File: src/rtl/encoder4to2_seq_pkg.sv
// Shared constants and FSM state encoding for the sequential 4-to-2 priority encoder.
package encoder4to2_seq_pkg;

  localparam int unsigned ReqWidth  = 4;
  localparam int unsigned CodeWidth = 2;

  localparam logic [CodeWidth-1:0] IdleCode = 2'b11;

  typedef enum logic {
    StIdle    = 1'b0,
    StPresent = 1'b1
  } state_e;

endpackage

File: src/rtl/encoder4to2_seq_if.sv
// Request/code bundle between a request producer/consumer and the encoder.
interface encoder4to2_seq_if;
  import encoder4to2_seq_pkg::*;

  logic                 ei_n;
  logic [ReqWidth-1:0]  req_n;
  logic                 ack;
  logic [CodeWidth-1:0] y_n;
  logic                 gs_n;
  logic                 eo_n;

  modport master (
    output ei_n,
    output req_n,
    output ack,
    input  y_n,
    input  gs_n,
    input  eo_n
  );

  modport slave (
    input  ei_n,
    input  req_n,
    input  ack,
    output y_n,
    output gs_n,
    output eo_n
  );

endinterface

File: src/rtl/encoder4to2_seq_prio4.sv
// Combinational highest-set-bit finder over four lines.
module prio4 (
  input  logic [3:0] vec,
  output logic [1:0] idx,
  output logic       any
);

  always_comb begin
    idx = 2'd0;
    if (vec[3]) begin
      idx = 2'd3;
    end else if (vec[2]) begin
      idx = 2'd2;
    end else if (vec[1]) begin
      idx = 2'd1;
    end
    any = |vec;
  end

endmodule

File: src/rtl/encoder4to2_seq.sv
// Sticky-request priority encoder: captures active-low requests, presents one code at a time
// and holds it until acknowledged.
module encoder4to2_seq
  import encoder4to2_seq_pkg::*;
(
  input  logic                clk,
  input  logic                rst,
  encoder4to2_seq_if.slave    bus
);

  state_e               state_q, state_d;
  logic [ReqWidth-1:0]  pending_q, pending_d;
  logic [ReqWidth-1:0]  set_mask, clr_mask;
  logic [CodeWidth-1:0] code_q, code_d;
  logic [CodeWidth-1:0] y_n_q, y_n_d;
  logic                 gs_n_q, gs_n_d;
  logic [CodeWidth-1:0] top_idx;
  logic                 any_pending;

  prio4 u_prio4 (
    .vec (pending_q),
    .idx (top_idx),
    .any (any_pending)
  );

  always_comb begin
    state_d  = state_q;
    code_d   = code_q;
    y_n_d    = y_n_q;
    gs_n_d   = gs_n_q;
    clr_mask = '0;
    unique case (state_q)
      StIdle: begin
        if (any_pending) begin
          state_d = StPresent;
          code_d  = top_idx;
          y_n_d   = ~top_idx;
          gs_n_d  = 1'b0;
        end
      end
      StPresent: begin
        if (bus.ack) begin
          state_d          = StIdle;
          clr_mask[code_q] = 1'b1;
          y_n_d            = IdleCode;
          gs_n_d           = 1'b1;
        end
      end
      default: state_d = StIdle;
    endcase
    // A request re-asserted on the ack edge survives the clear.
    set_mask  = bus.ei_n ? '0 : ~bus.req_n;
    pending_d = (pending_q & ~clr_mask) | set_mask;
  end

  always_ff @(posedge clk) begin
    if (rst) begin
      state_q   <= StIdle;
      pending_q <= '0;
      code_q    <= '0;
      y_n_q     <= IdleCode;
      gs_n_q    <= 1'b1;
    end else begin
      state_q   <= state_d;
      pending_q <= pending_d;
      code_q    <= code_d;
      y_n_q     <= y_n_d;
      gs_n_q    <= gs_n_d;
    end
  end

  assign bus.y_n  = y_n_q;
  assign bus.gs_n = gs_n_q;
  assign bus.eo_n = ~(~bus.ei_n & (pending_q == '0) & (state_q == StIdle));

endmodule

File: src/flat_wrapper.sv
// flat-port wrapper written by rule: the top's interface ports become plain ports
module encoder4to2_seq_flat import encoder4to2_seq_pkg::*;
  (clk, rst, bus_ei_n, bus_req_n, bus_ack, bus_y_n, bus_gs_n, bus_eo_n);
  encoder4to2_seq_if bus_i ();
  input  logic clk;
  input  logic rst;
  input wire logic [$bits(bus_i.ei_n)-1:0] bus_ei_n;
  input wire logic [$bits(bus_i.req_n)-1:0] bus_req_n;
  input wire logic [$bits(bus_i.ack)-1:0] bus_ack;
  output wire logic [$bits(bus_i.y_n)-1:0] bus_y_n;
  output wire logic [$bits(bus_i.gs_n)-1:0] bus_gs_n;
  output wire logic [$bits(bus_i.eo_n)-1:0] bus_eo_n;
  assign bus_i.ei_n = bus_ei_n;
  assign bus_i.req_n = bus_req_n;
  assign bus_i.ack = bus_ack;
  assign bus_y_n = bus_i.y_n;
  assign bus_gs_n = bus_i.gs_n;
  assign bus_eo_n = bus_i.eo_n;
  encoder4to2_seq u_core (.clk(clk), .rst(rst), .bus(bus_i));
endmodule
File: config.mk
export PLATFORM = asap7
export DESIGN_NAME = encoder4to2_seq_flat
export DESIGN_NICKNAME = d
export VERILOG_FILES = /design/src/rtl/encoder4to2_seq_pkg.sv /design/src/rtl/encoder4to2_seq_if.sv /design/src/rtl/encoder4to2_seq_prio4.sv /design/src/rtl/encoder4to2_seq.sv /design/src/flat_wrapper.sv
export SDC_FILE = /design/constraint.sdc
export NUM_CORES = 1
export LEC_CHECK = 0
export ABC_AREA = 1
export BUFFER_PORTS_ARGS = -buffer_cell BUFx2_ASAP7_75t_R
export CAP_MARGIN = 30
export CORE_AREA = 2.5 2.5 6.6 6.8
export CORNER = TC
export DETAILED_ROUTE_END_ITERATION = 8
export DIE_AREA = 0 0 9.1 9.3
export GPL_ROUTABILITY_DRIVEN = 0
export PLACE_DENSITY = 0.78
export SLEW_MARGIN = 5
export SYNTH_ARGS = -nofsm -noshare
export SYNTH_HDL_FRONTEND = slang
export SYNTH_HIERARCHICAL = 1
export SYNTH_MINIMUM_KEEP_SIZE = 0
export SYNTH_SLANG_ARGS = --single-unit
File: constraint.sdc
# times in ps, capacitances in fF
create_clock -name clk -period 495 [get_ports clk]
set_input_delay 74.25 -clock clk [delete_from_list [all_inputs] [get_ports clk]]
set_output_delay 74.25 -clock clk [all_outputs]
set_load 0.5 [all_outputs]
File: asap7_excerpts/config.mk
# Excerpt of asap7/config.mk
# The design's config.mk overrides what is set with ?=.
export DONT_USE_CELLS          = *x1p*_ASAP7* *xp*_ASAP7*
export DONT_USE_CELLS          += SDF* ICG*
export MIN_ROUTING_LAYER       ?= M2
export MIN_CLK_ROUTING_LAYER   ?= M4
export MAX_ROUTING_LAYER       ?= M7
File: asap7_excerpts/tech.lef
# Excerpt of asap7/lef/asap7_tech_1x_201209.lef
LAYER M1
  TYPE ROUTING ;
  DIRECTION VERTICAL ;
  PITCH 0.036 ;
  WIDTH 0.018 ;
END M1
LAYER M2
  TYPE ROUTING ;
  DIRECTION HORIZONTAL ;
  WIDTH 0.018 ;
  PITCH 0.045 0.036 ;
END M2
LAYER M3
  TYPE ROUTING ;
  DIRECTION VERTICAL ;
  PITCH 0.036 ;
  WIDTH 0.018 ;
END M3
LAYER M4
  TYPE ROUTING ;
  DIRECTION HORIZONTAL ;
  PITCH 0.048 ;
  WIDTH 0.024 ;
END M4
LAYER M5
  TYPE ROUTING ;
  DIRECTION VERTICAL ;
  PITCH 0.048 ;
  WIDTH 0.024 ;
END M5
LAYER M6
  TYPE ROUTING ;
  DIRECTION HORIZONTAL ;
  PITCH 0.064 ;
  WIDTH 0.032 ;
END M6
LAYER M7
  TYPE ROUTING ;
  DIRECTION VERTICAL ;
  PITCH 0.064 ;
  WIDTH 0.032 ;
  TYPE ROUTING ;
  DIRECTION VERTICAL ;
END M7
# Excerpt of asap7/lef/asap7sc7p5t_28_R_1x_220121a.lef
SITE asap7sc7p5t
  CLASS CORE ;
  SIZE 0.054 BY 0.270 ;
END asap7sc7p5t
File: asap7_excerpts/setRC.tcl
# Excerpt of asap7/setRC.tcl
# kohm/um and fF/um, for estimates until the routed wires are extracted.
set_layer_rc -layer M2 -resistance 4.62311E-02 -capacitance 1.84542E-01
set_layer_rc -layer M3 -resistance 3.63251E-02 -capacitance 1.53955E-01
set_layer_rc -layer M4 -resistance 2.03083E-02 -capacitance 1.89434E-01
set_layer_rc -layer M5 -resistance 1.93005E-02 -capacitance 1.71593E-01
set_layer_rc -layer M6 -resistance 1.18619E-02 -capacitance 1.76146E-01
set_layer_rc -layer M7 -resistance 1.25311E-02 -capacitance 1.47030E-01
set_wire_rc -signal -resistance 3.23151E-02 -capacitance 1.73323E-01
set_wire_rc -clock -resistance 5.13971E-02 -capacitance 1.44549E-01
File: asap7_excerpts/cells.lib
/* An excerpt, not the whole library; the values are those that the flow read. Cells: for some kinds
   of gate, the type with the most instances after synthesis (run 1). It also covers part of the
   worst setup path after synthesis (run 1). Delay tables are given for some arcs of that path, cut
   to the rows and columns near its slews and loads. The other tables are samples, cut to their
   first index points. Units and nominal conditions, the same in each file, are given once. Other
   cells, attributes and tables are omitted. */
/* asap7/lib/NLDM/asap7sc7p5t_INVBUF_RVT_TT_nldm_220122.lib.gz */
library (asap7sc7p5t_INVBUF_RVT_TT_nldm_211120) {
  delay_model : table_lookup;
  capacitive_load_unit (1,ff);
  leakage_power_unit : "1pW";
  time_unit : "1ps";
  voltage_unit : "1V";
  nom_temperature : 25;
  nom_voltage : 0.7;
  operating_conditions (PVT_0P7V_25C) {
    process : 1;
    temperature : 25;
    voltage : 0.7;
  }
  lu_table_template (delay_template_7x7_x1) {
    variable_1 : input_net_transition;
    variable_2 : total_output_net_capacitance;
  }
  cell (INVx1_ASAP7_75t_R) {
    area : 0.04374;
    leakage_power () {
      value : 51.1588;
    }
    pin (Y) {
      direction : output;
      function : "!A";
      timing () {
        related_pin : "A";
        timing_sense : negative_unate;
        timing_type : combinational;
        cell_rise (delay_template_7x7_x1) {
          index_1 ("20, 40");
          index_2 ("1.44, 2.88, 5.76");
          values ( \
            "15.2686, 21.1646, 32.4575", \
            "20.6986, 28.2361, 39.9619" \
          );
        }
      }
    }
    pin (A) {
      direction : input;
      capacitance : 0.619928;
    }
  }
}
/* asap7/lib/NLDM/asap7sc7p5t_SEQ_RVT_TT_nldm_220123.lib */
library (asap7sc7p5t_SEQ_RVT_TT_nldm_220123) {
  lu_table_template (delay_template_7x7) {
    variable_1 : input_net_transition;
    variable_2 : total_output_net_capacitance;
  }
  power_lut_template (passive_power_template_7x1) {
    variable_1 : input_transition_time;
  }
  cell (DFFHQNx1_ASAP7_75t_R) {
    area : 0.2916;
    leakage_power () {
      value : 229.737;
    }
    pin (QN) {
      direction : output;
      function : "IQN";
      timing () {
        related_pin : "CLK";
        timing_sense : non_unate;
        timing_type : rising_edge;
        cell_fall (delay_template_7x7) {
          index_1 ("5, 10");
          index_2 ("0.72, 1.44, 2.88");
          values ( \
            "45.3965, 50.6291, 58.9449", \
            "47.1353, 52.3665, 60.6831" \
          );
        }
      }
    }
    pin (CLK) {
      direction : input;
      capacitance : 0.474736;
      internal_power () {
        when : "(!D * !QN)";
        fall_power (passive_power_template_7x1) {
          index_1 ("5, 10, 20");
          values ( \
            "0.573837, 0.570405, 0.564506" \
          );
        }
      }
    }
    pin (D) {
      direction : input;
      capacitance : 0.558822;
    }
    ff (IQN,IQNN) {
      clocked_on : "CLK";
      next_state : "!D";
    }
  }
}
/* asap7/lib/NLDM/asap7sc7p5t_SIMPLE_RVT_TT_nldm_211120.lib.gz */
library (asap7sc7p5t_SIMPLE_RVT_TT_nldm_211120) {
  lu_table_template (delay_template_7x7_x1) {
    variable_1 : input_net_transition;
    variable_2 : total_output_net_capacitance;
  }
  power_lut_template (power_template_7x7_x1) {
    variable_1 : input_transition_time;
    variable_2 : total_output_net_capacitance;
  }
  cell (NAND2x1_ASAP7_75t_R) {
    area : 0.08748;
    leakage_power () {
      value : 91.2355;
    }
    pin (Y) {
      direction : output;
      function : "(!A) + (!B)";
      internal_power () {
        related_pin : "B";
        rise_power (power_template_7x7_x1) {
          index_1 ("5, 10, 20");
          index_2 ("0.72, 1.44, 2.88");
          values ( \
            "0.193895, 0.201608, 0.207855", \
            "0.186267, 0.19231, 0.1993", \
            "0.178721, 0.183319, 0.190284" \
          );
        }
      }
    }
    pin (A) {
      direction : input;
      capacitance : 0.990183;
    }
    pin (B) {
      direction : input;
      capacitance : 0.990331;
    }
  }
  cell (NAND2x2_ASAP7_75t_R) {
    area : 0.1458;
    pin (Y) {
      direction : output;
      function : "(!A) + (!B)";
      timing () {
        related_pin : "A";
        timing_sense : negative_unate;
        timing_type : combinational;
        cell_rise (delay_template_7x7_x1) {
          index_1 ("20, 40");
          index_2 ("1.44, 2.88, 5.76, 11.52");
          values ( \
            "15.6461, 18.69, 24.5359, 36.0475", \
            "21.1904, 25.2834, 32.0861, 43.7188" \
          );
        }
      }
      timing () {
        related_pin : "B";
        timing_sense : negative_unate;
        timing_type : combinational;
        cell_fall (delay_template_7x7_x1) {
          index_1 ("10, 20, 40, 80");
          index_2 ("2.88, 5.76");
          values ( \
            "10.4692, 14.6821", \
            "13.2746, 17.8812", \
            "17.0663, 23.338", \
            "21.5632, 30.1308" \
          );
        }
      }
    }
    pin (A) {
      direction : input;
      capacitance : 1.92205;
    }
    pin (B) {
      direction : input;
      capacitance : 2.03952;
    }
  }
  cell (NOR2x1_ASAP7_75t_R) {
    area : 0.08748;
    pin (Y) {
      direction : output;
      function : "(!A * !B)";
      timing () {
        related_pin : "B";
        timing_sense : negative_unate;
        timing_type : combinational;
        cell_fall (delay_template_7x7_x1) {
          index_1 ("10, 20");
          index_2 ("0.72, 1.44, 2.88");
          values ( \
            "9.06089, 11.5417, 16.4448", \
            "11.6821, 14.8341, 19.867" \
          );
        }
      }
    }
    pin (A) {
      direction : input;
      capacitance : 1.00136;
    }
    pin (B) {
      direction : input;
      capacitance : 1.01718;
    }
  }
}
Word-level counts from Yosys, hierarchy flattened
Index checks and enable logic that the tools add are counted.
{"block": "op_classes", "n_addsub": 0, "n_mul": 0, "div": 0, "magnitude_cmp": 2, "eq_ne": 2, "n_shift": 0, "n_mux": 17, "bitwise_logic": 10, "reduce_logical": 5}
{"cell": "4-bit two-way mux", "n": 3}
{"cell": "2-bit two-way mux", "n": 4}
{"cell": "4-bit inverter", "n": 2}
{"cell": "1-bit two-way mux", "n": 6}
{"cell": "4-bit bitwise AND", "n": 1}
{"cell": "4-bit logical NOT", "n": 1}
{"cell": "4-bit OR", "n": 1}
{"cell": "1-bit one-hot mux with 2 select lines", "n": 2}
{"cell": "2-bit one-hot mux with 2 select lines", "n": 1}
{"cell": "2-bit AND reduction", "n": 2}
{"cell": "4-bit OR reduction", "n": 1}
{"cell": "2-bit by 3-bit less-than comparator with 1-bit output, second input constant", "n": 1}
{"cell": "1-bit inverter", "n": 3}
{"cell": "1-bit bitwise AND", "n": 2}
{"cell": "1-bit demux with 2-bit select", "n": 1}
{"cell": "2-bit by 1-bit >= comparator with 1-bit output, second input constant", "n": 1}
{"cell": "2-bit by 1-bit != test with 1-bit output, second input constant", "n": 1}
{"cell": "2-bit != test, second input constant", "n": 1}
{"cell": "2-bit inverter", "n": 1}
{"cell": "1-bit logical AND", "n": 1}
{"block": "word_totals", "reg_bits": 10, "latch_bits": 0, "ramBits": 0, "mem_bits_ro": 0, "output_inout_bits": 4, "wordCells": 41, "mem_count": 0}

Longest topological paths before layout
Gate-level depths: netlist (run 1).
{"block": "depth", "depth_word": 9, "mapped_depth": 7}

Modules after synthesis
The synthesis (run 1) kept the hierarchy.
{"module": "encoder4to2_seq", "n_inst": 1, "cells_per_inst": 61, "area_each_um2": 7.698, "seq_area_each_um2": 2.916}
{"module": "prio4", "n_inst": 1, "cells_per_inst": 7, "area_each_um2": 0.642, "seq_area_each_um2": 0.000}

Least setup slack after synthesis (run 1)
Ideal clock, no wire load.
{"block": "synth_path", "path_kind": "flip-flop to flip-flop", "start": "reg u_core.pending_q[3]", "end": "reg u_core.y_n_q[0], in the netlist u_core/bus.y_n[0]", "setup_ps": 20.5, "t_arrival_ps": 185.5, "required_time_ps": 474.5, "path_slack_ps": 289.0, "stages_incl_launch_ff": 8, "path_buffers": 0, "synth_period_minus_slack_ps": 206.0, "cell_sequence": "DFFHQNx1 > INVx1 > NOR2x2 > NAND2x2 > NAND2x2 > NOR2x2 > NOR2x1 > NAND2x2"}
{"block": "synth_between", "elab_cells_between_ends": 7, "classes_between": "eq/ne (1); mux (3); bitwise (1); reduce/logical (2)"}
{"item": "start, declared", "line_no": "encoder4to2_seq.sv:12", "source": "logic [ReqWidth-1:0] pending_q, pending_d;"}
{"item": "start signal, assigned", "line_no": "encoder4to2_seq.sv:65", "source": "pending_q <= pending_d;"}
{"item": "4-bit OR reduction", "line_no": "encoder4to2_seq_prio4.sv:17", "source": "any = |vec;"}
{"item": "net u_core.any_pending", "line_no": "encoder4to2_seq.sv:18", "source": "logic any_pending;"}
{"item": "2-bit by 1-bit != test with 1-bit output (no line)"}
{"item": "2-bit AND reduction (no line)"}
{"item": "end signal, assigned", "line_no": "encoder4to2_seq.sv:61", "source": "y_n_q <= IdleCode;"}
{"item": "end signal, assigned", "line_no": "encoder4to2_seq.sv:67", "source": "y_n_q <= y_n_d;"}
{"item": "end, declared", "line_no": "encoder4to2_seq.sv:15", "source": "logic [CodeWidth-1:0] y_n_q, y_n_d;"}
The timed path passes the listed nets, and every way through them passes these cells. The select of a mux whose other input is x is not followed.
A chain may end at the register's enable or synchronous reset.

Worst setup path in the final report (run 1)
{"block": "layout_path", "start": "reg u_core.state_q", "end": "out bus_eo_n"}
{"block": "layout_between", "elab_chain_cells": 3}
{"item": "start, declared", "line_no": "encoder4to2_seq.sv:11", "source": "state_e state_q, state_d;"}
{"item": "start signal, assigned", "line_no": "encoder4to2_seq.sv:58", "source": "state_q <= StIdle;"}
{"item": "start signal, assigned", "line_no": "encoder4to2_seq.sv:64", "source": "state_q <= state_d;"}
{"item": "1-bit inverter (no line)"}
{"item": "1-bit bitwise AND", "line_no": "encoder4to2_seq.sv:74", "source": "assign bus.eo_n = ~(~bus.ei_n & (pending_q == '0) & (state_q == StIdle));"}
{"item": "1-bit inverter", "line_no": "encoder4to2_seq.sv:74"}
{"item": "end, declared", "line_no": "flat_wrapper.sv:12", "source": "output wire logic [$bits(bus_i.eo_n)-1:0] bus_eo_n;"}
Every way passes these cells.

The excerpt's cells in the synthesized netlist (run 1)
{"cell_type": "INVx1", "n": 14, "total_area_um2": 0.612}
{"cell_type": "DFFHQNx1", "n": 10, "total_area_um2": 2.916}
{"cell_type": "NAND2x1", "n": 8, "total_area_um2": 0.700}
{"cell_type": "NAND2x2", "n": 3, "total_area_um2": 0.437}
{"cell_type": "NOR2x1", "n": 2, "total_area_um2": 0.175}
{"cell_type": "other types (13)", "n": 31, "total_area_um2": 3.499}
{"cell_type": "all cells", "n": 68, "total_area_um2": 8.340}

Slew, load and delay along the worst setup path after synthesis (run 1)
Ideal clock, no wire load.
{"block": "synth_launch", "path_kind": "flip-flop to flip-flop", "launch_clk_at_ps": 0.0}
{"cell_type": "DFFHQNx1", "pins": "CLK->QN", "edge_in_out": "rise->fall", "input_transition_ps": 0.0, "fanout": 2, "output_load_fF": 1.57, "arc_delay_ps": 49.7}
{"cell_type": "INVx1", "pins": "A->Y", "edge_in_out": "fall->rise", "input_transition_ps": 25.9, "fanout": 3, "output_load_fF": 3.92, "arc_delay_ps": 27.4}
{"cell_type": "NOR2x2", "pins": "B->Y", "edge_in_out": "rise->fall", "input_transition_ps": 38.9, "fanout": 2, "output_load_fF": 3.04, "arc_delay_ps": 19.8}
{"cell_type": "NAND2x2", "pins": "A->Y", "edge_in_out": "fall->rise", "input_transition_ps": 23.6, "fanout": 4, "output_load_fF": 4.79, "arc_delay_ps": 23.9}
{"cell_type": "NAND2x2", "pins": "B->Y", "edge_in_out": "rise->fall", "input_transition_ps": 30.0, "fanout": 5, "output_load_fF": 5.66, "arc_delay_ps": 20.4}
{"cell_type": "NOR2x2", "pins": "B->Y", "edge_in_out": "fall->rise", "input_transition_ps": 25.3, "fanout": 2, "output_load_fF": 1.88, "arc_delay_ps": 14.5}
{"cell_type": "NOR2x1", "pins": "B->Y", "edge_in_out": "rise->fall", "input_transition_ps": 17.4, "fanout": 1, "output_load_fF": 1.85, "arc_delay_ps": 15.4}
{"cell_type": "NAND2x2", "pins": "A->Y", "edge_in_out": "fall->rise", "input_transition_ps": 22.6, "fanout": 1, "output_load_fF": 0.56, "arc_delay_ps": 14.4}
{"block": "synth_capture", "t_arrival_ps": 185.5, "required_time_ps": 474.5, "path_slack_ps": 289.0}

==> results of run 1 <==
cells by family after synthesis:
group | share of synthesized area [%]
buffers and inverters | 13.8
DFF | 35.0
AOI/OAI and AO/OA | 19.8
and+or+nand+nor | 31.5
state kept, by name, indices dropped and copies added, names as in the netlist:
name and count:
u_core/bus.gs_n 1, u_core/state_q 1, u_core/pending_q 4, u_core/bus.y_n 2, u_core/code_q 2
cell usage in the layout, fill, tap and decap left out, types with 3 or more instances in the layout:
| master | synthesis | final |
|---|---|---|
| BUFx2 | 0 | 14 |
| INVx1 | 14 | 14 |
| DFFHQNx1 | 10 | 10 |
| NAND2x1 | 8 | 8 |
| OAI21x1 | 6 | 6 |
| AOI21x1 | 5 | 5 |
| OR2x2 | 4 | 4 |
| NAND3x1 | 3 | 3 |
| NAND2x2 | 3 | 3 |
| INVx2 | 3 | 3 |
Yosys cell counts:
cell type / number / area (µm²)
NAND2x2: 3 / 0.437
AOI21x1: 5 / 0.583
DFFHQNx1: 10 / 2.92
NAND3x1: 3 / 0.481
AND3x1: 1 / 0.0875
OA21x2: 1 / 0.102
AO21x1: 1 / 0.0875
OAI21x1: 6 / 0.700
OR4x1: 1 / 0.102
NOR2x1: 2 / 0.175
OR2x2: 4 / 0.350
AOI211x1: 1 / 0.175
INVx1: 14 / 0.612
NAND2x1: 8 / 0.700
BUFx6f: 2 / 0.292
INVx2: 3 / 0.175
INVx3: 1 / 0.0729
NOR2x2: 2 / 0.292
worst max-delay path, delay by kind of cell (launching register included):
kind	cells	cell delay [ps]
flip-flops	1	90
AND/OR/NAND/NOR	2	51
buffers and inverters	1	20
area by class of cell:
class | count | area (µm²)
inverters | 18 | 0.860
clock buffers | 3 | 0.219
repair buffers | 11 | 0.802
flip-flops and latches | 10 | 2.92
multi-input cells | 38 | 4.27
well taps | 30 | 0.875
fillers | 104 | 6.46
power breakdown:
| group | switching (W) | total [W] | internal [W] |
|---|---|---|---|
| Sequential | 0.00000259 | 0.0000303 | 0.0000277 |
| Combinational | 0.0000112 | 0.0000189 | 0.00000760 |
| Clock | 0.00000771 | 0.0000140 | 0.00000625 |
per-layer routing:
metal	track usage, %	up-vias	part of all wire [%]
M1	-	229	-
M2	3.80	242	37
M3	3.83	16	46
M4	0.744	11	4.5
M5	2.15	0	11
M6	0	0	0
M7	0	-	0
per-stage QoR:
stage / utilization (%) / area, µm² / setup WS, ps / cells
6_report: 60.6 / 9.94 / 221 / 110
5_1_grt: 60.6 / 9.94 / 214 / 110
4_1_cts: 60.6 / 9.94 / 219 / 110
3_5_place_dp: 59.3 / 9.72 / 265 / 107
3_3_place_gp: 59.3 / 9.72 / 267 / 107
2_1_floorplan: - / 8.34 / 289 / 68
worst max path at each step:
stage,from,to,slack [ps],cells past startpoint
after floorplan,u_core/pending_q[3],u_core/bus.y_n[0],289,7
after CTS,u_core/state_q,bus_eo_n,219,3
final,u_core/state_q,bus_eo_n,221,3
after detailed placement,u_core/state_q,bus_eo_n,265,3
after global routing,u_core/state_q,bus_eo_n,214,3
after global placement,u_core/state_q,bus_eo_n,267,3
==> flow_metrics.env, run 1 <==
export IMPL_setup_violations_final=0
export IMPL_cts_tree="done"
export IMPL_diodes=0
export IMPL_cp_required_ps=421
export IMPL_netlist_cell_type_count=18
export IMPL_grt_max_degree=7
export IMPL_reg2reg_depth=7
export IMPL_hpwlAfterDp_um=118
export IMPL_finalHoldViolations=0
export IMPL_p_per_area_nw_per_um2=6350
export IMPL_fin_nets=90
export IMPL_period_share_pct=55.4
export IMPL_ys_seq_area_share_pct=35.0
export IMPL_critPathKind="flop to output port"
export IMPL_clockBufferDepth=2
export IMPL_viasPerCell=4.53
export IMPL_clock_skew_ps=1.82
export IMPL_r2r_slack_ps=276
export IMPL_syn_nets=76
export IMPL_path_cells="NAND2x1 > OR4x1 > BUFx2"
export IMPL_syn_area_per_cell_um2=0.123
export IMPL_wl_m4_um=6
export IMPL_cts_resized=0
export IMPL_grt_pass1_wl_um=223
export IMPL_syn_to_final_growth_pct=19.2
export IMPL_die_w_um=9.10
export IMPL_cp_slowest_cell="DFFHQNx1"
export IMPL_crit_path_start_kind="flop"
export IMPL_max_stage_delay_ps=90
export IMPL_grt_overflow=0
export IMPL_hp_class="input port to flop"
export IMPL_synth_warnings=34
export IMPL_worstReg2RegStart="u_core/pending_q[3]"
export IMPL_design_power_total_w=0.0000631
export IMPL_cp_arrival_ps=200
export IMPL_fmax_mhz=3650
export IMPL_worstPathMaxFanout=6
export IMPL_grt_total_usage_pct=2.13
export IMPL_portBuffers=11
export IMPL_irDropWorstVdd_uv=1490
export IMPL_slew_headroom_pct=71.8
export IMPL_whs_ps=56.2
export IMPL_final_max_slew_viol_count=0
export IMPL_synthesis_area_um2=8.34
export IMPL_leakage_nw=7.00
export IMPL_setup_tns_ps=0
export IMPL_worst_slew_pin_slew_ps=90.4
export IMPL_rsz0062_at_grt="no"
export IMPL_worstReg2RegEnd="u_core/bus.y_n[0]"
export IMPL_hold_buffers=0
export IMPL_cts_setup_buffers=0
export IMPL_antenna_left=0
export IMPL_wl_per_cell_um=1.22
export IMPL_cts_sinks=10
export IMPL_vias=498
export IMPL_drtPass1Iterations=2
export IMPL_wl_m2_um=50
export IMPL_whs_endpoint="u_core/pending_q[3]"
export IMPL_cp_end_kind="output port"
export IMPL_synth_seq_cells=10
export IMPL_drc=0
export IMPL_wl_m3_um=62
export IMPL_post_route_min_period_ps=274
export IMPL_holdPathStages=2
export IMPL_wl_um=134
export IMPL_drt_iter0_drc=3
export IMPL_drive_above_1_share_pct=35.0
export IMPL_status="finished, final reports clean"
export IMPL_initial_core_util_pct=50.8
export IMPL_htreeDepth=1
export IMPL_cap_violations=0
export IMPL_row_count=15
export IMPL_clk_pin_slew_ps=19
export IMPL_grt_pass1_vias=518
export IMPL_syn_inst=68
export IMPL_die_h_um=9.30
export IMPL_min_from="rst"
export IMPL_cts_buffers=3
export IMPL_die_area_um2=84.6
export IMPL_core_um2=16.4
export IMPL_insertion_delay_ps=38
export IMPL_root_buffer="BUFx2"
export IMPL_ios=12
No activity file was read; power rests on OpenSTA's default activity.
==> run 2: changes to the inputs <==
Clock period 495 ps to 282 ps, I/O delays scaled along.
==> flow_metrics.env, run 2 (synthesis gave the netlist of run 1 again) <==
export IMPL_row_count=15
export IMPL_r2r_slack_ps=67
export IMPL_root_buffer="BUFx2"
export IMPL_irDropWorstVdd_uv=3010
export IMPL_wl_m2_um=48
export IMPL_final_max_slew_viol_count=0
export IMPL_viasPerCell=4.66
export IMPL_cts_buffers=3
export IMPL_portBuffers=11
export IMPL_clk_pin_slew_ps=18
export IMPL_path_cells="NAND2x1 > OR4x1 > BUFx2"
export IMPL_cp_required_ps=240
export IMPL_clockBufferDepth=2
export IMPL_setup_tns_ps=0
export IMPL_wl_per_cell_um=1.22
export IMPL_drt_iter0_drc=13
export IMPL_final_cell_mix="BUFx2, INVx1, DFFHQNx1, NAND2x1, OAI21x1"
export IMPL_syn_to_final_growth_pct=19.2
export IMPL_core_um2=16.4
export IMPL_crit_path_start_kind="flop"
export IMPL_die_h_um=9.30
export IMPL_multi_input_area_um2=4.27
export IMPL_grt_overflow=0
export IMPL_ios=12
export IMPL_drc=0
export IMPL_wl_m4_um=6
export IMPL_largest_register="u_core/pending_q"
export IMPL_hp_class="input port to flop"
export IMPL_finalWorstSetupSlack_ps=36.9
export IMPL_leakage_nw=7.00
export IMPL_slew_headroom_pct=71.4
export IMPL_largest_reg_flops=4
export IMPL_clock_skew_ps=1.95
export IMPL_die_w_um=9.10
export IMPL_cp_slowest_cell="DFFHQNx1"
export IMPL_post_route_min_period_ps=245
export IMPL_grt_pass1_wl_um=226
export IMPL_grt_pass1_vias=533
export IMPL_worst_slew_pin_slew_ps=91.4
export IMPL_max_stage_delay_ps=90
export IMPL_vias=513
export IMPL_die_area_um2=84.6
export IMPL_worstPathMaxFanout=6
export IMPL_period_share_pct=86.9
export IMPL_wl_um=134
export IMPL_dp_slack_ps=64.6
export IMPL_cts_resized=0
export IMPL_grt_max_degree=7
export IMPL_initial_core_util_pct=50.8
export IMPL_fmax_mhz=4080
export IMPL_fin_nets=90
export IMPL_critPathKind="flop to output port"
export IMPL_status="finished, final reports clean"
export IMPL_setup_violations_final=0
export IMPL_cp_end_kind="output port"
export IMPL_cts_setup_buffers=0
export IMPL_p_per_area_nw_per_um2=11100
export IMPL_cap_violations=0
export IMPL_htreeDepth=1
export IMPL_drtPass1Iterations=3
export IMPL_cp_arrival_ps=203
export IMPL_hold_buffers=0
export IMPL_insertion_delay_ps=39
export IMPL_seq_area_um2=2.92
export IMPL_cts_tree="done"
export IMPL_diodes=0
export IMPL_rsz0062_at_grt="no"
export IMPL_drive_above_1_share_pct=35.0
export IMPL_grt_total_usage_pct=2.21
export IMPL_fill_cells=96
export IMPL_hpwlAfterDp_um=119
export IMPL_finalHoldViolations=0
export IMPL_antenna_left=0
export IMPL_cts_sinks=10
export IMPL_wl_m3_um=64
run 2: worst max-delay path: cells and delay by family (launching register included):
family	cells	cell delay, ps
buf+inv	1	20
simple gates	2	53
flops	1	90
run 2: path summary, 6_finish.rpt:
kind,from,to,cells after the start
max,u_core/state_q,bus_eo_n,3
min,rst,u_core/pending_q[3],2
max reg2reg,u_core/pending_q[3],u_core/bus.y_n[0],7
min reg2reg,u_core/code_q[0],u_core/code_q[0],1
run 2: area by class of cell:
class                           instances  share of cell area, %
Clock buffer                            3                   2.20
Timing Repair Buffer                   11                   8.06
Multi-Input combinational cell         38                   43.0
Tap cell                               30                   8.80
Sequential cell                        10                   29.3
Inverter                               18                   8.65
run 2: layer usage:
layer  global-route usage [%]  part of all wire (%)  vias up
M3                       4.04                    48       19
M5                       2.29                   9.7        0
M4                      0.695                   4.5       12
M2                       3.89                    36      253
M6                          0                     0        0
M1                          -                     -      229
M7                          0                     0        -
run 2: report_power, final:
group / internal, W / leakage (nW) / switching, W
combinational: 0.0000133 / 4.54 / 0.0000198
clock: 0.0000110 / 0.205 / 0.0000135
sequential: 0.0000487 / 2.25 / 0.00000455
run 2: metrics by stage:
stage	total power, W	instances	util (%)	instance area [µm²]	hold slack, ps
4_1_cts	0.000112	110	60.6	9.94	23.5
5_1_grt	0.000115	110	60.6	9.94	23.2
3_5_place_dp	0.0000881	107	59.3	9.72	64.8
3_3_place_gp	0.0000877	107	59.3	9.72	65.5
6_report	0.000111	110	60.6	9.94	23.5
2_1_floorplan	0.0000830	68	-	8.34	54.7
